==> src/rtl/instr_fetch_if.sv <==
// ---------------------------------------------------------------------------
// instr_fetch_if
//  Instruction-memory read bus between the fetch stage and instruction memory.
//  req/addr issue a read; ack marks rdata valid (ack may coincide with req).
//  Ports (modports):
//    master (fetch)  : out req, addr   in  ack, rdata
//    slave  (memory) : in  req, addr   out ack, rdata
// ---------------------------------------------------------------------------
interface instr_fetch_if #(
   parameter int XLEN = 32
);
   logic            req;
   logic [XLEN-1:0] addr;
   logic            ack;
   logic [31:0]     rdata;

   modport master (output req, output addr, input ack, input rdata);
   modport slave  (input req, input addr, output ack, output rdata);
endinterface

==> src/rtl/instr_fetch.sv <==
// ---------------------------------------------------------------------------
// instr_fetch
//  Fetch stage of the impostor_32 RV32I core. Owns the PC, issues req/ack
//  reads to instruction memory and presents fetched words to decode through
//  a registered valid/stall output slot backed by a one-entry skid buffer.
//  Accepts branch/jal redirects; sustains 1 instr/clk with zero-wait memory.
//
//  Ports:
//    clk, rst        clock, synchronous active-high reset
//    imem            instr_fetch_if.master (req, addr, ack, rdata)
//    redirect_valid  taken branch/jump from EX
//    redirect_pc     redirect target
//    stall           decode cannot consume the output slot this cycle
//    if_valid        output slot holds a live instruction
//    if_pc, if_instr PC and word of the output slot
//    if_opcode       if_instr[6:0], to mainController
//    if_misalign     (FETCH_MISALIGN_EN only) slot carries a misaligned-target fault
//
//  Configuration macro: FETCH_MISALIGN_EN
//    defined   : misaligned redirect targets raise if_misalign and halt fetch
//                until the next redirect.
//    undefined : redirect_pc[1:0] is ignored (treated as 2'b00).
// ---------------------------------------------------------------------------
module instr_fetch #(
   parameter int              XLEN     = 32,
   parameter logic [XLEN-1:0] RESET_PC = '0
) (
   input  logic                 clk,
   input  logic                 rst,
   instr_fetch_if.master        imem,
   input  logic                 redirect_valid,
   input  logic [XLEN-1:0]      redirect_pc,
   input  logic                 stall,
   output logic                 if_valid,
   output logic [XLEN-1:0]      if_pc,
   output logic [31:0]          if_instr,
   output logic [6:0]           if_opcode
`ifdef FETCH_MISALIGN_EN
   ,
   output logic                 if_misalign
`endif
);

   localparam logic [31:0]     NOP     = 32'h0000_0013;
   localparam logic [XLEN-1:0] PC_STEP = XLEN'(4);

   typedef enum logic [1:0] {
      S_REQ     = 2'd0,   // request outstanding at req_addr (== pc)
      S_FULL    = 2'd1,   // skid holds a word, no request
      S_DISCARD = 2'd2,   // squashed request still outstanding at stale req_addr
      S_HALT    = 2'd3    // misaligned target: no fetch until next redirect
   } state_t;

   state_t          state, state_nxt;
   logic [XLEN-1:0] pc, pc_nxt;
   logic [XLEN-1:0] req_addr;
   logic [31:0]     skid_instr;
   logic [XLEN-1:0] skid_pc;

   logic            slot_free;
   logic            load_mem, load_skid, fill_skid, squash;
   logic [XLEN-1:0] redir_tgt;
   logic            redir_mis;
   state_t          redir_state;

`ifdef FETCH_MISALIGN_EN
   assign redir_tgt = redirect_pc;
   assign redir_mis = (redirect_pc[1:0] != 2'b00);
`else
   assign redir_tgt = redirect_pc & ~XLEN'(3);
   assign redir_mis = 1'b0;
`endif

   assign redir_state = redir_mis ? S_HALT : S_REQ;
   assign slot_free   = !if_valid || !stall;

   // ---- FSM state register ----
   always_ff @(posedge clk) begin
      if (rst) state <= S_REQ;
      else     state <= state_nxt;
   end

   // ---- FSM next state and datapath controls ----
   always_comb begin
      state_nxt = state;
      pc_nxt    = pc;
      load_mem  = 1'b0;
      load_skid = 1'b0;
      fill_skid = 1'b0;
      squash    = 1'b0;
      case (state)
         S_REQ: begin
            if (imem.ack) begin
               if (redirect_valid) begin
                  pc_nxt    = redir_tgt;
                  squash    = 1'b1;
                  state_nxt = redir_state;
               end else if (slot_free) begin
                  load_mem = 1'b1;
                  pc_nxt   = pc + PC_STEP;
               end else begin
                  fill_skid = 1'b1;
                  pc_nxt    = pc + PC_STEP;
                  state_nxt = S_FULL;
               end
            end else if (redirect_valid) begin
               // the old request must still complete before a new one starts
               pc_nxt    = redir_tgt;
               squash    = 1'b1;
               state_nxt = S_DISCARD;
            end
         end
         S_FULL: begin
            if (redirect_valid) begin
               pc_nxt    = redir_tgt;
               squash    = 1'b1;
               state_nxt = redir_state;
            end else if (!stall) begin
               load_skid = 1'b1;
               state_nxt = S_REQ;
            end
         end
         S_DISCARD: begin
            if (redirect_valid) begin
               pc_nxt = redir_tgt;
               squash = 1'b1;
            end
            // pc_nxt already reflects a same-cycle redirect
            if (imem.ack) begin
               state_nxt = (pc_nxt[1:0] != 2'b00) ? S_HALT : S_REQ;
            end
         end
         S_HALT: begin
            if (redirect_valid) begin
               pc_nxt    = redir_tgt;
               squash    = 1'b1;
               state_nxt = redir_state;
            end
         end
         default: state_nxt = S_REQ;
      endcase
   end

   // ---- FSM outputs ----
   always_comb begin
      imem.req = !rst && ((state == S_REQ) || (state == S_DISCARD));
   end

   assign imem.addr = req_addr;
   assign if_opcode = if_instr[6:0];

   // ---- output slot, skid and PC registers ----
   always_ff @(posedge clk) begin
      if (rst) begin
         pc       <= RESET_PC;
         req_addr <= RESET_PC;
         if_valid <= 1'b0;
         if_pc    <= '0;
         if_instr <= NOP;
`ifdef FETCH_MISALIGN_EN
         if_misalign <= 1'b0;
`endif
      end else begin
         pc <= pc_nxt;
         if (state_nxt == S_REQ) req_addr <= pc_nxt;

         if (if_valid && !stall) begin
            if_valid <= 1'b0;
`ifdef FETCH_MISALIGN_EN
            if_misalign <= 1'b0;
`endif
         end
         if (load_mem) begin
            if_valid <= 1'b1;
            if_pc    <= pc;
            if_instr <= imem.rdata;
         end
         if (load_skid) begin
            if_valid <= 1'b1;
            if_pc    <= skid_pc;
            if_instr <= skid_instr;
         end
         if (fill_skid) begin
            skid_instr <= imem.rdata;
            skid_pc    <= pc;
         end
         if (squash) begin
            if_valid <= 1'b0;
`ifdef FETCH_MISALIGN_EN
            if_misalign <= 1'b0;
            if (redir_mis) begin
               if_valid    <= 1'b1;
               if_pc       <= redirect_pc;
               if_instr    <= NOP;
               if_misalign <= 1'b1;
            end
`endif
         end
      end
   end

endmodule

==> src/flat_wrapper.sv <==
// flat-port wrapper written by rule: the top's interface ports become plain ports
module instr_fetch_flat 
#(
   parameter int              XLEN     = 32,
   parameter logic [XLEN-1:0] RESET_PC = '0
)
  (clk, rst, redirect_valid, redirect_pc, stall, if_valid, if_pc, if_instr, if_opcode, imem_req, imem_addr, imem_ack, imem_rdata);
  instr_fetch_if #(.XLEN(XLEN)) imem_i ();
  input  logic clk;
  input  logic rst;
  input  logic redirect_valid;
  input  logic [XLEN-1:0] redirect_pc;
  input  logic stall;
  output logic if_valid;
  output logic [XLEN-1:0] if_pc;
  output logic [31:0] if_instr;
  output logic [6:0] if_opcode;
  output wire logic [$bits(imem_i.req)-1:0] imem_req;
  output wire logic [$bits(imem_i.addr)-1:0] imem_addr;
  input wire logic [$bits(imem_i.ack)-1:0] imem_ack;
  input wire logic [$bits(imem_i.rdata)-1:0] imem_rdata;
  assign imem_req = imem_i.req;
  assign imem_addr = imem_i.addr;
  assign imem_i.ack = imem_ack;
  assign imem_i.rdata = imem_rdata;
  instr_fetch #(.XLEN(XLEN), .RESET_PC(RESET_PC)) u_core (.clk(clk), .rst(rst), .imem(imem_i), .redirect_valid(redirect_valid), .redirect_pc(redirect_pc), .stall(stall), .if_valid(if_valid), .if_pc(if_pc), .if_instr(if_instr), .if_opcode(if_opcode));
endmodule
==> config.mk <==
export PLATFORM = ihp-sg13g2
export DESIGN_NAME = instr_fetch_flat
export DESIGN_NICKNAME = d
export VERILOG_FILES = /design/src/rtl/instr_fetch_if.sv /design/src/rtl/instr_fetch.sv /design/src/flat_wrapper.sv
export SDC_FILE = /design/constraint.sdc
export NUM_CORES = 1
export LEC_CHECK = 0
export ABC_AREA = 1
export CAP_MARGIN = 40
export CELL_PAD_IN_SITES_DETAIL_PLACEMENT = 1
export CELL_PAD_IN_SITES_GLOBAL_PLACEMENT = 2
export CORE_MARGIN = 22
export CORE_UTILIZATION = 43
export CTS_CLUSTER_DIAMETER = 30
export DETAILED_ROUTE_END_ITERATION = 8
export DONT_BUFFER_PORTS = 1
export HOLD_SLACK_MARGIN = 0.02
export PLACE_DENSITY_LB_ADDON = 0.1
export REMOVE_ABC_BUFFERS = 1
export SYNTH_ARGS = -nofsm -noshare
export SYNTH_HDL_FRONTEND = slang
export SYNTH_SLANG_ARGS = --single-unit
==> constraint.sdc <==
create_clock -name clk -period 2.8 [get_ports clk]
set_clock_uncertainty 0.2 [all_clocks]
set_input_delay 0.28 -clock clk [delete_from_list [all_inputs] [get_ports clk]]
set_output_delay 0.28 -clock clk [all_outputs]
set_load 0.03 [all_outputs]
==> results.yml, run 1 <==
drt:
  via_count: 7682
  wl_metal2_microns: 20900
  wire_per_inst_microns: 26.6
  wirelength_microns: 38000
  drc: 0
  metal4_length_microns: 222
  wl_metal3_microns: 16900
  vias_per_cell: 5.36
  dr.pass1.iters: 4
  drt.antenna.violating_nets: 0
  drtIter0Drc: 209
finish:
  final_cell_mix: "195 x dfrbpq_1, 195 x tiehi, 165 x o21ai_1"
  drive_gt1_share_pct: 4.33
  syn_to_final_growth_pct: 28.0
  finalNetCount: 1500
  antennaDiodeCount: 0
setup_path:
  crit_type: "register to register"
  crit_start: "u_core.pc[7]$_SDFF_PP0_"
  worstPathRequired_ns: 2.84
  cp-end-kind: "register"
  worst_path_max_delay_cell: "dlygate4sd3_1"
  crit_top_cell: "nand3_1"
  worst_path_largest_cell_delay_ns: 0.40
  worstPathCellList: "nand3_1 > nor2_2 > nand3_1 > nor3_2 > nand4_1 > buf_2 > nor3_2 > nand3_1 > inv_1 > a221oi_1 > dlygate4sd3_1 > nand2_1 > inv_1 > o21ai_1"
  crit_arrival_ns: 2.58
  crit_family: "simple AND/OR/NAND/NOR gates"
  r2r_start: "u_core.pc[7]$_SDFF_PP0_"
  startpoint_type: "register"
  critPathBufInv: 4
  worstPathMaxFanout: 5
synthesis:
  ys_seq_area_share_pct: 57.8
  yosysUniqueCellTypes: 24
  synth_ff_type: "dfrbpq_1"
  syn-mean-instance-area_sq_um: 15.4
  syn_inst: 1070
  syn_area_sq_um: 16500
  yosys_warnings: 1
  yosys_register_bits: 195
clocking:
  cts_max_level: 5
  clk_pin_slew_ns: 0.03
  clk_latency_ns: 0.37
  cts_buffers: 49
  cts-resized-gates: 0
  cts_sinks: 195
  cts_tree: "done"
  clock-root-buffer: "buf_8"
  clockBufferDepth: 3
hold_path:
  min_path_type: "input port to register"
  hold_path.startpoint: "redirect_valid"
floorplanning:
  taps: 0
  start_util_pct: 43.8
  ioPinCount: 174
  die_area_sq_um: 57600
  core_area_sq_um: 37800
  die_x_microns: 240
  fp.dieH_microns: 240
  num_rows: 51
power_and_ir_drop:
  powerDensity_nw_per_um2: 336
  vdd_drop_max_uv: 4770
  p_leak_uw: 1.03
timing:
  fin_tns_setup_ns: 0
  setup_violations: 0
  hold_violations: 0
  hold_ws_ns: 0.00855
  drv_slew: 0
  slew_headroom_pct: 80.7
  max_freq_ghz: 0.395
  worst_slew_pin_slew_ns: 0.484
  drv_fanout: 1
  fin_crit_sh_pct: 90.5
  period_minus_slack_ns: 2.53
  rsz0062_at_grt: "false"
global_routing:
  grt_pass1_vias: 8364
  antenna_found_initial: 0
  grt_pass1_wl_microns: 57800
  grt_max_degree: 45
  overflow: 0
  grtUsageTotal_pct: 8.69
  grt-busiest-layer: "Metal2"
  grt_use_metal4_pct: 0
  grtUsagemetal2_pct: 21.8
  grtUsagemetal3_pct: 13.8
placed_design:
  place_hpwl_microns: 27700
  gp_congestion: 0.538
  port_buffers: 0
status:
  violations: "fanout limit"
  run_status: "complete, but fails checks"
job:
  maxCapViolations: 0
-- through the flow --
step	instance area [sq um]	util, %	setup WS (ns)	instances	total power [uW]
4_1_cts	21100	55.9	0.152	1424	7140
3_5_place_dp	18100	47.9	0.356	1280	4470
6_report	21200	56.0	0.267	1432	7100
3_3_place_gp	18100	47.9	0.392	1280	4460
2_1_floorplan	17400	-	-4.40	1187	4350
5_1_grt	21200	56.0	0.0261	1432	7310
-- Yosys cell counts, drive strengths merged, types with 2 or more instances --
| cell type | n | area (sq um) |
|---|---|---|
| a221oi | 3 | 43.5 |
| nor2 | 133 | 973 |
| nand2b | 5 | 45.4 |
| buf | 77 | 561 |
| xnor2 | 4 | 58.1 |
| nor4 | 2 | 21.8 |
| a22oi | 12 | 130 |
| o21ai | 165 | 1500 |
| nand2 | 135 | 983 |
| a21oi | 163 | 1480 |
| a21o | 2 | 25.4 |
| inv | 125 | 682 |
| nand4 | 3 | 32.7 |
| nand3 | 29 | 263 |
| and2 | 2 | 18.1 |
| nor3 | 12 | 131 |
| dfrbpq | 195 | 9550 |
| nor2b | 2 | 18.1 |
-- routing by layer --
metal   vias up  part of all wire, %
Metal5        -                    0
Metal1     4192                    -
Metal3       42                   45
Metal2     3448                   55
Metal4        0                 0.58
-- area by class of cell --
type | instances | area, sq um
Inverter | 125 | 682
Clock buffer | 49 | 1500
Clock inverter | 3 | 16.3
Fill cell | 2524 | 16600
Tie cell | 195 | 1420
Timing Repair Buffer | 193 | 2270
Multi-Input combinational cell | 672 | 5720
Sequential cell | 195 | 9550
-- flip-flops by register name, summed over array words and instances (netlist names) --
register and flops:
u_core.if_instr 32, u_core.if_pc 32, u_core.imem.addr 32, u_core.pc 32, u_core.skid_instr 32, u_core.skid_pc 32
u_core.state 2, u_core.if_valid 1
-- cell families after synthesis --
| logic type | Yosys count | share of synthesized area [%] |
|---|---|---|
| other | 1 | 0.0439 |
| flip-flops | 195 | 57.8 |
| AND/OR/NAND/NOR | 323 | 15.0 |
| AO/OA/AOI/OAI | 345 | 19.2 |
| XOR/XNOR | 4 | 0.351 |
| buffers and inverters | 202 | 7.52 |
-- final timing paths --
kind                                                           to  slack (ns)  depth (start not counted)
worst max register to register  u_core.imem.addr[25]$_SDFFE_PP0P_        0.27                         14
worst max-delay path            u_core.imem.addr[25]$_SDFFE_PP0P_        0.27                         14
worst min-delay path                     u_core.pc[28]$_SDFF_PP0_       0.009                          3
worst min register to register    u_core.skid_instr[21]$_DFFE_PP_        0.09                          2
-- worst register-to-register path, stage delays in order, from the launching register on --
cell and delay (ns):
dfrbpq_1 0.19, nand3_1 0.11, nor2_2 0.12, nand3_1 0.16, nor3_2 0.16, nand4_1 0.13, buf_2 0.12, nor3_2 0.21
nand3_1 0.20, inv_1 0.13, a221oi_1 0.09, dlygate4sd3_1 0.40, nand2_1 0.04, inv_1 0.06, o21ai_1 0.08
-- report_power, final --
group | switching (uW) | internal, uW
combinational | 235 | 168
sequential | 170 | 3960
clock | 864 | 1700
total | 1270 | 5830
-- what timing repair did --
item                                    CTS  global route
setup buffers                             0             2
hold buffers                             92             0
endpoints found under the setup margin    0             3
endpoints found under the hold margin   130             0
Note: power is estimated with default switching activity, not from simulation.
==> run 2: changes to the inputs <==
CORE_UTILIZATION = 36   (was 43)
clock period = 2.18 ns   (was 2.8 ns; I/O delays follow)
==> run 2 against run 1 <==
The run ends with hold timing, fanout limit unresolved. Final cell count increased by 2.6%. Sequential share of layout area decreased by 0.96 points. Utilization decreased by 8.3 points. Critical path depth unchanged. Global-route usage decreased by 0.75 points. Worst hold slack got worse by 0.021 ns. Largest cell class unchanged. Routed wire length increased by 4.8%. Critical path type unchanged. Power increased by 29%. Via count increased by 1.9%. Sequential power increased by 29%.
==> results.yml, run 2 (synthesized netlist as in run 1, its figures left out) <==
status:
  run_status: "complete, but fails checks"
  violations: "hold timing, fanout limit"
timing:
  setup_slack_ns: 0.0107
  hold_violations: 1
  fin_crit_sh_pct: 99.5
  drv_fanout: 1
  worst_slew_pin_slew_ns: 0.321
  drv_slew: 0
  period_minus_slack_ns: 2.17
  setup_violations: 0
  rsz0062_at_grt: "true"
  hold_ws_ns: -0.0122
  max_freq_ghz: 0.461
  slew_headroom_pct: 87.2
clocking:
  cts_max_level: 5
  clock-root-buffer: "buf_8"
  cts_sinks: 195
  cts_buffers: 49
  clockBufferDepth: 3
  cts_tree: "done"
  clk_latency_ns: 0.38
  clk_pin_slew_ns: 0.03
drt:
  metal4_length_microns: 271
  dr.pass1.iters: 4
  via_count: 7829
  drt.antenna.violating_nets: 0
  wire_per_inst_microns: 27.1
  wl_metal3_microns: 18700
  wl_metal2_microns: 20900
  drc: 0
  vias_per_cell: 5.33
  wirelength_microns: 39900
  drtIter0Drc: 227
finish:
  layout_commonest_cell: "tiehi"
  syn_to_final_growth_pct: 30.8
  design_area_sq_um: 21600
  instances_no_fill: 1469
  finalNetCount: 1537
  fin_util_pct: 47.7
  antennaDiodeCount: 0
  final_cell_mix: "195 x tiehi, 194 x dfrbpq_1, 165 x o21ai_1"
  drive_gt1_share_pct: 5.92
power_and_ir_drop:
  p_seq_share_pct: 57.9
  p_leak_uw: 1.47
  powerDensity_nw_per_um2: 424
  vdd_drop_max_uv: 6950
  power_frac_clock_pct: 36.3
  switchingPower_uw: 1670
  finalPower_uw: 9170
  pwr-share-comb_pct: 5.8
  swShare_pct: 18.2
  power.internal_uw: 7500
global_routing:
  grtUsageTotal_pct: 7.94
  grt_pass1_wl_microns: 60200
  overflow: 0
  grt_pass1_vias: 8678
  antenna_found_initial: 0
  grt_max_degree: 45
setup_path:
  worst_path_max_delay_cell: "nand3_1"
  worstPathMaxFanout: 4
  worst_path_largest_cell_delay_ns: 0.21
  crit_type: "register to register"
  worstPathRequired_ns: 2.22
  worstPathCellList: "nand3_1 > nor2_2 > nand3_1 > nor3_2 > nand4_1 > buf_2 > nor3_2 > nand3_1 > nor3_2 > buf_1 > nand3_1 > nand3_1 > buf_1 > a21oi_1"
  crit_top_cell: "nand3_1"
  startpoint_type: "register"
  cp-end-kind: "register"
  critPathBufInv: 3
  crit_arrival_ns: 2.21
  crit_family: "simple AND/OR/NAND/NOR gates"
floorplanning:
  ioPinCount: 174
  die_x_microns: 258
  taps: 0
  num_rows: 56
  fp.dieH_microns: 258
  start_util_pct: 36.5
  core_area_sq_um: 45300
  die_area_sq_um: 66700
placed_design:
  dpl-instance-area_sq_um: 18200
  place_ws_ns: 0.0409
  place_hpwl_microns: 29000
  placed_cells: 1294
  port_buffers: 0
  gp_congestion: 0.504
hold_path:
  min_path_type: "input port to register"
job:
  maxCapViolations: 0
## run 2: cell types whose count changed in the layout (fill, tap and decap cells not counted), sizes merged
cell / before / now
buf: 150 / 174
dlygate4sd3: 92 / 105
## run 2: layer usage
metal   part of all wire [%]  global-route usage, %
Metal5                     0                      0
Metal4                  0.68                      0
Metal3                    47                   13.5
Metal2                    53                   18.8
## run 2: layout make-up
| cell class | instances | area (sq um) |
|---|---|---|
| Timing Repair Buffer | 230 | 2670 |
| Clock buffer | 49 | 1500 |
| Multi-Input combinational cell | 672 | 5770 |
| Fill cell | 3133 | 23700 |
| Sequential cell | 195 | 9550 |
| Tie cell | 195 | 1420 |
| Clock inverter | 3 | 16.3 |
| Inverter | 125 | 689 |
## run 2: power by group through the flow
stage | logic, uW | clock network (uW) | registers [uW]
global placement | 376 | 0 | 5360
CTS | 526 | 3400 | 5320
global route | 612 | 3540 | 5330
detailed placement | 381 | 0 | 5360
finish | 534 | 3330 | 5310
floorplan | 283 | 0 | 5310
## run 2: worst register-to-register path: cells and delay by family (launching register included)
| kind | cells | stage delay, ns |
|---|---|---|
| flops | 1 | 0.19 |
| compound gates | 1 | 0.05 |
| simple gates | 10 | 1.28 |
| buf+inv | 3 | 0.32 |
## run 2: timing repair
action / CTS / global route
endpoints found under the setup margin: 0 / 36
setup buffers: 0 / 16
gates resized for setup: 0 / 20
hold buffers: 105 / 0
hold endpoints to repair: 133 / 0
## run 2: final timing paths
check	from	end	slack (ns)	cells past startpoint
max	u_core.pc[7]$_SDFF_PP0_	u_core.pc[30]$_SDFF_PP0_	0.01	14
max reg2reg	u_core.pc[7]$_SDFF_PP0_	u_core.pc[30]$_SDFF_PP0_	0.01	14
min	redirect_valid	u_core.pc[5]$_SDFF_PP0_	-0.01	3
min reg2reg	u_core.skid_instr[12]$_DFFE_PP_	u_core.skid_instr[12]$_DFFE_PP_	0.09	2
## run 2: stage by stage
step                      hold slack (ns)  TNS, ns
after CTS                          0.0249        0
after global routing               0.0763    -1.87
after floorplan                    0.0687  -424.42
after detailed placement           0.0815        0
final                             -0.0122        0
after global placement             0.0785        0
==> run 3: changes to the inputs <==
ABC_AREA = 0   (was 1)
CORE_UTILIZATION = 38   (was 36)
==> run 3 against run 2 <==
The run ends with fanout limit unresolved. Register-to-register slack better by 0.07 ns. Sequential power is 0.9% higher. Utilization is 2.5 points higher. Final cell count is 12% lower. Clock power hardly changed. Worst hold slack better by 0.063 ns. Die area is 2.0% lower. Count of clock-buffer cells in the layout stayed put. Critical path depth is 5 lower. Cell area is 2.0% higher. Power is 0.85% higher. Largest power group unchanged.
==> results.yml, run 3 <==
status:
  run_status: "complete, but fails checks"
  violations: "fanout limit"
power_and_ir_drop:
  switchingPower_uw: 1650
  p_leak_uw: 1.40
  finalPower_uw: 9250
  swShare_pct: 17.8
  powerDensity_nw_per_um2: 420
  p_seq_share_pct: 57.9
  power.internal_uw: 7600
  vdd_drop_max_uv: 7700
  pwr-share-comb_pct: 6.2
  power_frac_clock_pct: 35.9
synthesis:
  synth.most_common_cell: "dfrbpq_1"
  yosysTopAreaCell: "dfrbpq_1"
  synth_area_leaders: "dfrbpq_1 56%, mux2_1 14%, nor2_1 6.8%, nor3_1 3.9%, buf_1 2.5%"
  yosys_register_bits: 195
  synth_ff_type: "dfrbpq_1"
  syn_inst: 910
  yosys_warnings: 1
  syn_area_sq_um: 17000
  synth_top_area_share_pct: 56.2
  synth_common_cells: "195 x dfrbpq_1, 159 x nor2_1, 132 x mux2_1, 74 x nor3_1, 59 x buf_1"
  ys_seq_area_share_pct: 56.2
  yosysUniqueCellTypes: 33
  syn-mean-instance-area_sq_um: 18.7
placed_design:
  port_buffers: 0
  dpl-instance-area_sq_um: 18400
  place_hpwl_microns: 27300
  gp_congestion: 0.522
  placed_cells: 1104
global_routing:
  antenna_found_initial: 0
  grt_use_metal4_pct: 0
  grtUsagemetal3_pct: 13.5
  grt_pass1_vias: 7814
  overflow: 0
  grt-busiest-layer: "Metal2"
  grt_pass1_wl_microns: 58400
  grtUsagemetal2_pct: 18.5
  grt_max_degree: 68
  grtUsageTotal_pct: 7.87
finish:
  syn_to_final_growth_pct: 29.6
  fin_util_pct: 50.2
  fillers: 2866
  instances_no_fill: 1293
  design_area_sq_um: 22100
  finalNetCount: 1361
  final_cell_mix: "195 x tiehi, 193 x dfrbpq_1, 159 x nor2_1"
  antennaDiodeCount: 0
  drive_gt1_share_pct: 6.42
  layout_commonest_cell: "tiehi"
floorplanning:
  core_area_sq_um: 43900
  num_rows: 55
  die_area_sq_um: 65300
  ioPinCount: 174
  start_util_pct: 38.7
  die_x_microns: 256
  taps: 0
  fp.dieH_microns: 256
setup_path:
  crit_type: "register to register"
  crit_top_cell: "buf_1"
  worstPathMaxFanout: 8
  crit_arrival_ns: 2.17
  startpoint_type: "register"
  worstPathCellList: "nand2b_2 > or2_1 > a22oi_1 > buf_8 > buf_1 > buf_1 > nor2_1 > nor3_1 > dlygate4sd3_1"
  critPathBufInv: 4
  worst_path_largest_cell_delay_ns: 0.38
  cp-end-kind: "register"
  worst_path_max_delay_cell: "dlygate4sd3_1"
  worstPathRequired_ns: 2.25
  crit_family: "buffers and inverters"
clocking:
  clock-root-buffer: "buf_8"
  clk_latency_ns: 0.38
  cts_sinks: 195
  clockBufferDepth: 3
  cts_buffers: 49
  cts_tree: "done"
  cts_max_level: 5
  clk_pin_slew_ns: 0.03
drt:
  wire_per_inst_microns: 30.2
  drtIter0Drc: 205
  drt.antenna.violating_nets: 0
  dr.pass1.iters: 5
  wirelength_microns: 39000
  via_count: 7031
  drc: 0
  vias_per_cell: 5.44
timing:
  drv_slew: 0
  fin_crit_sh_pct: 96.3
  worst_slew_pin_slew_ns: 0.356
  hold_violations: 0
  slew_headroom_pct: 85.8
  max_freq_ghz: 0.477
  drv_fanout: 1
  fin_tns_setup_ns: 0
  setup_violations: 0
  period_minus_slack_ns: 2.10
hold_path:
  min_path_type: "input port to register"
job:
  maxCapViolations: 0
run 3: path summary, 6_finish.rpt:
| kind | from | to | slack [ns] | cells past startpoint |
|---|---|---|---|---|
| hold / removal | redirect_valid | u_core.state[0]$_SDFF_PP0_ | 0.05 | 4 |
| setup reg to reg | u_core.state[0]$_SDFF_PP0_ | u_core.if_pc[16]$_SDFFE_PP0P_ | 0.08 | 9 |
| setup / recovery | u_core.state[0]$_SDFF_PP0_ | u_core.if_pc[16]$_SDFFE_PP0P_ | 0.08 | 9 |
| hold reg to reg | u_core.skid_instr[3]$_DFFE_PP_ | u_core.skid_instr[3]$_DFFE_PP_ | 0.12 | 1 |
run 3: cell families (layout without fill, tap and decap cells):
family	count (synthesis)	count (layout)	synth area share (%)
flip-flops	195	195	56.2
AO/OA/AOI/OAI	72	72	4.23
multiplexers	134	134	14.3
XOR/XNOR	17	17	1.45
AND/OR/NAND/NOR	375	375	18.6
other	1	195	0.0427
buffers and inverters	116	305	5.18
run 3: layout make-up:
type	count	area, sq um	area share [%]
multi-input cells	598	6590	29.9
inverters	33	180	0.815
clock inverters	3	16.3	0.0741
tie cells	195	1420	6.42
repair buffers	220	2790	12.7
flip-flops and latches	195	9560	43.3
clock buffers	49	1500	6.82
run 3: repair_timing:
item / 4_1_cts / 5_1_grt
resized for setup: 0 / 9
setup buffers: 0 / 8
setup endpoints to repair: 0 / 27
hold endpoints to repair: 164 / 0
hold buffers: 117 / 0
run 3: layer usage:
metal / vias up / routed length (microns)
Metal3: 44 / 18800
Metal5: - / 0
Metal2: 3179 / 20000
Metal1: 3808 / -
Metal4: 0 / 218
run 3: worst min-delay path, stage by stage:
cell and delay [ns]:
or2_1 0.14, nor3_1 0.10, nor2_1 0.08, nor2_1 0.04
run 3: stage by stage:
step,setup WS [ns],hold WS (ns)
after global routing,-0.0132,0.0357
after detailed placement,0.195,0.110
after global placement,0.184,0.108
after floorplan,-3.98,0.0707
after CTS,0.00887,0.0471
final,0.0817,0.0512
run 3: power by group through the flow:
stage / clock (uW) / sequential, uW / combinational, uW
CTS: 3380 / 5360 / 564
global placement: 0 / 5400 / 387
global route: 3530 / 5380 / 643
detailed placement: 0 / 5410 / 391
floorplan: 0 / 5350 / 306
finish: 3320 / 5360 / 572
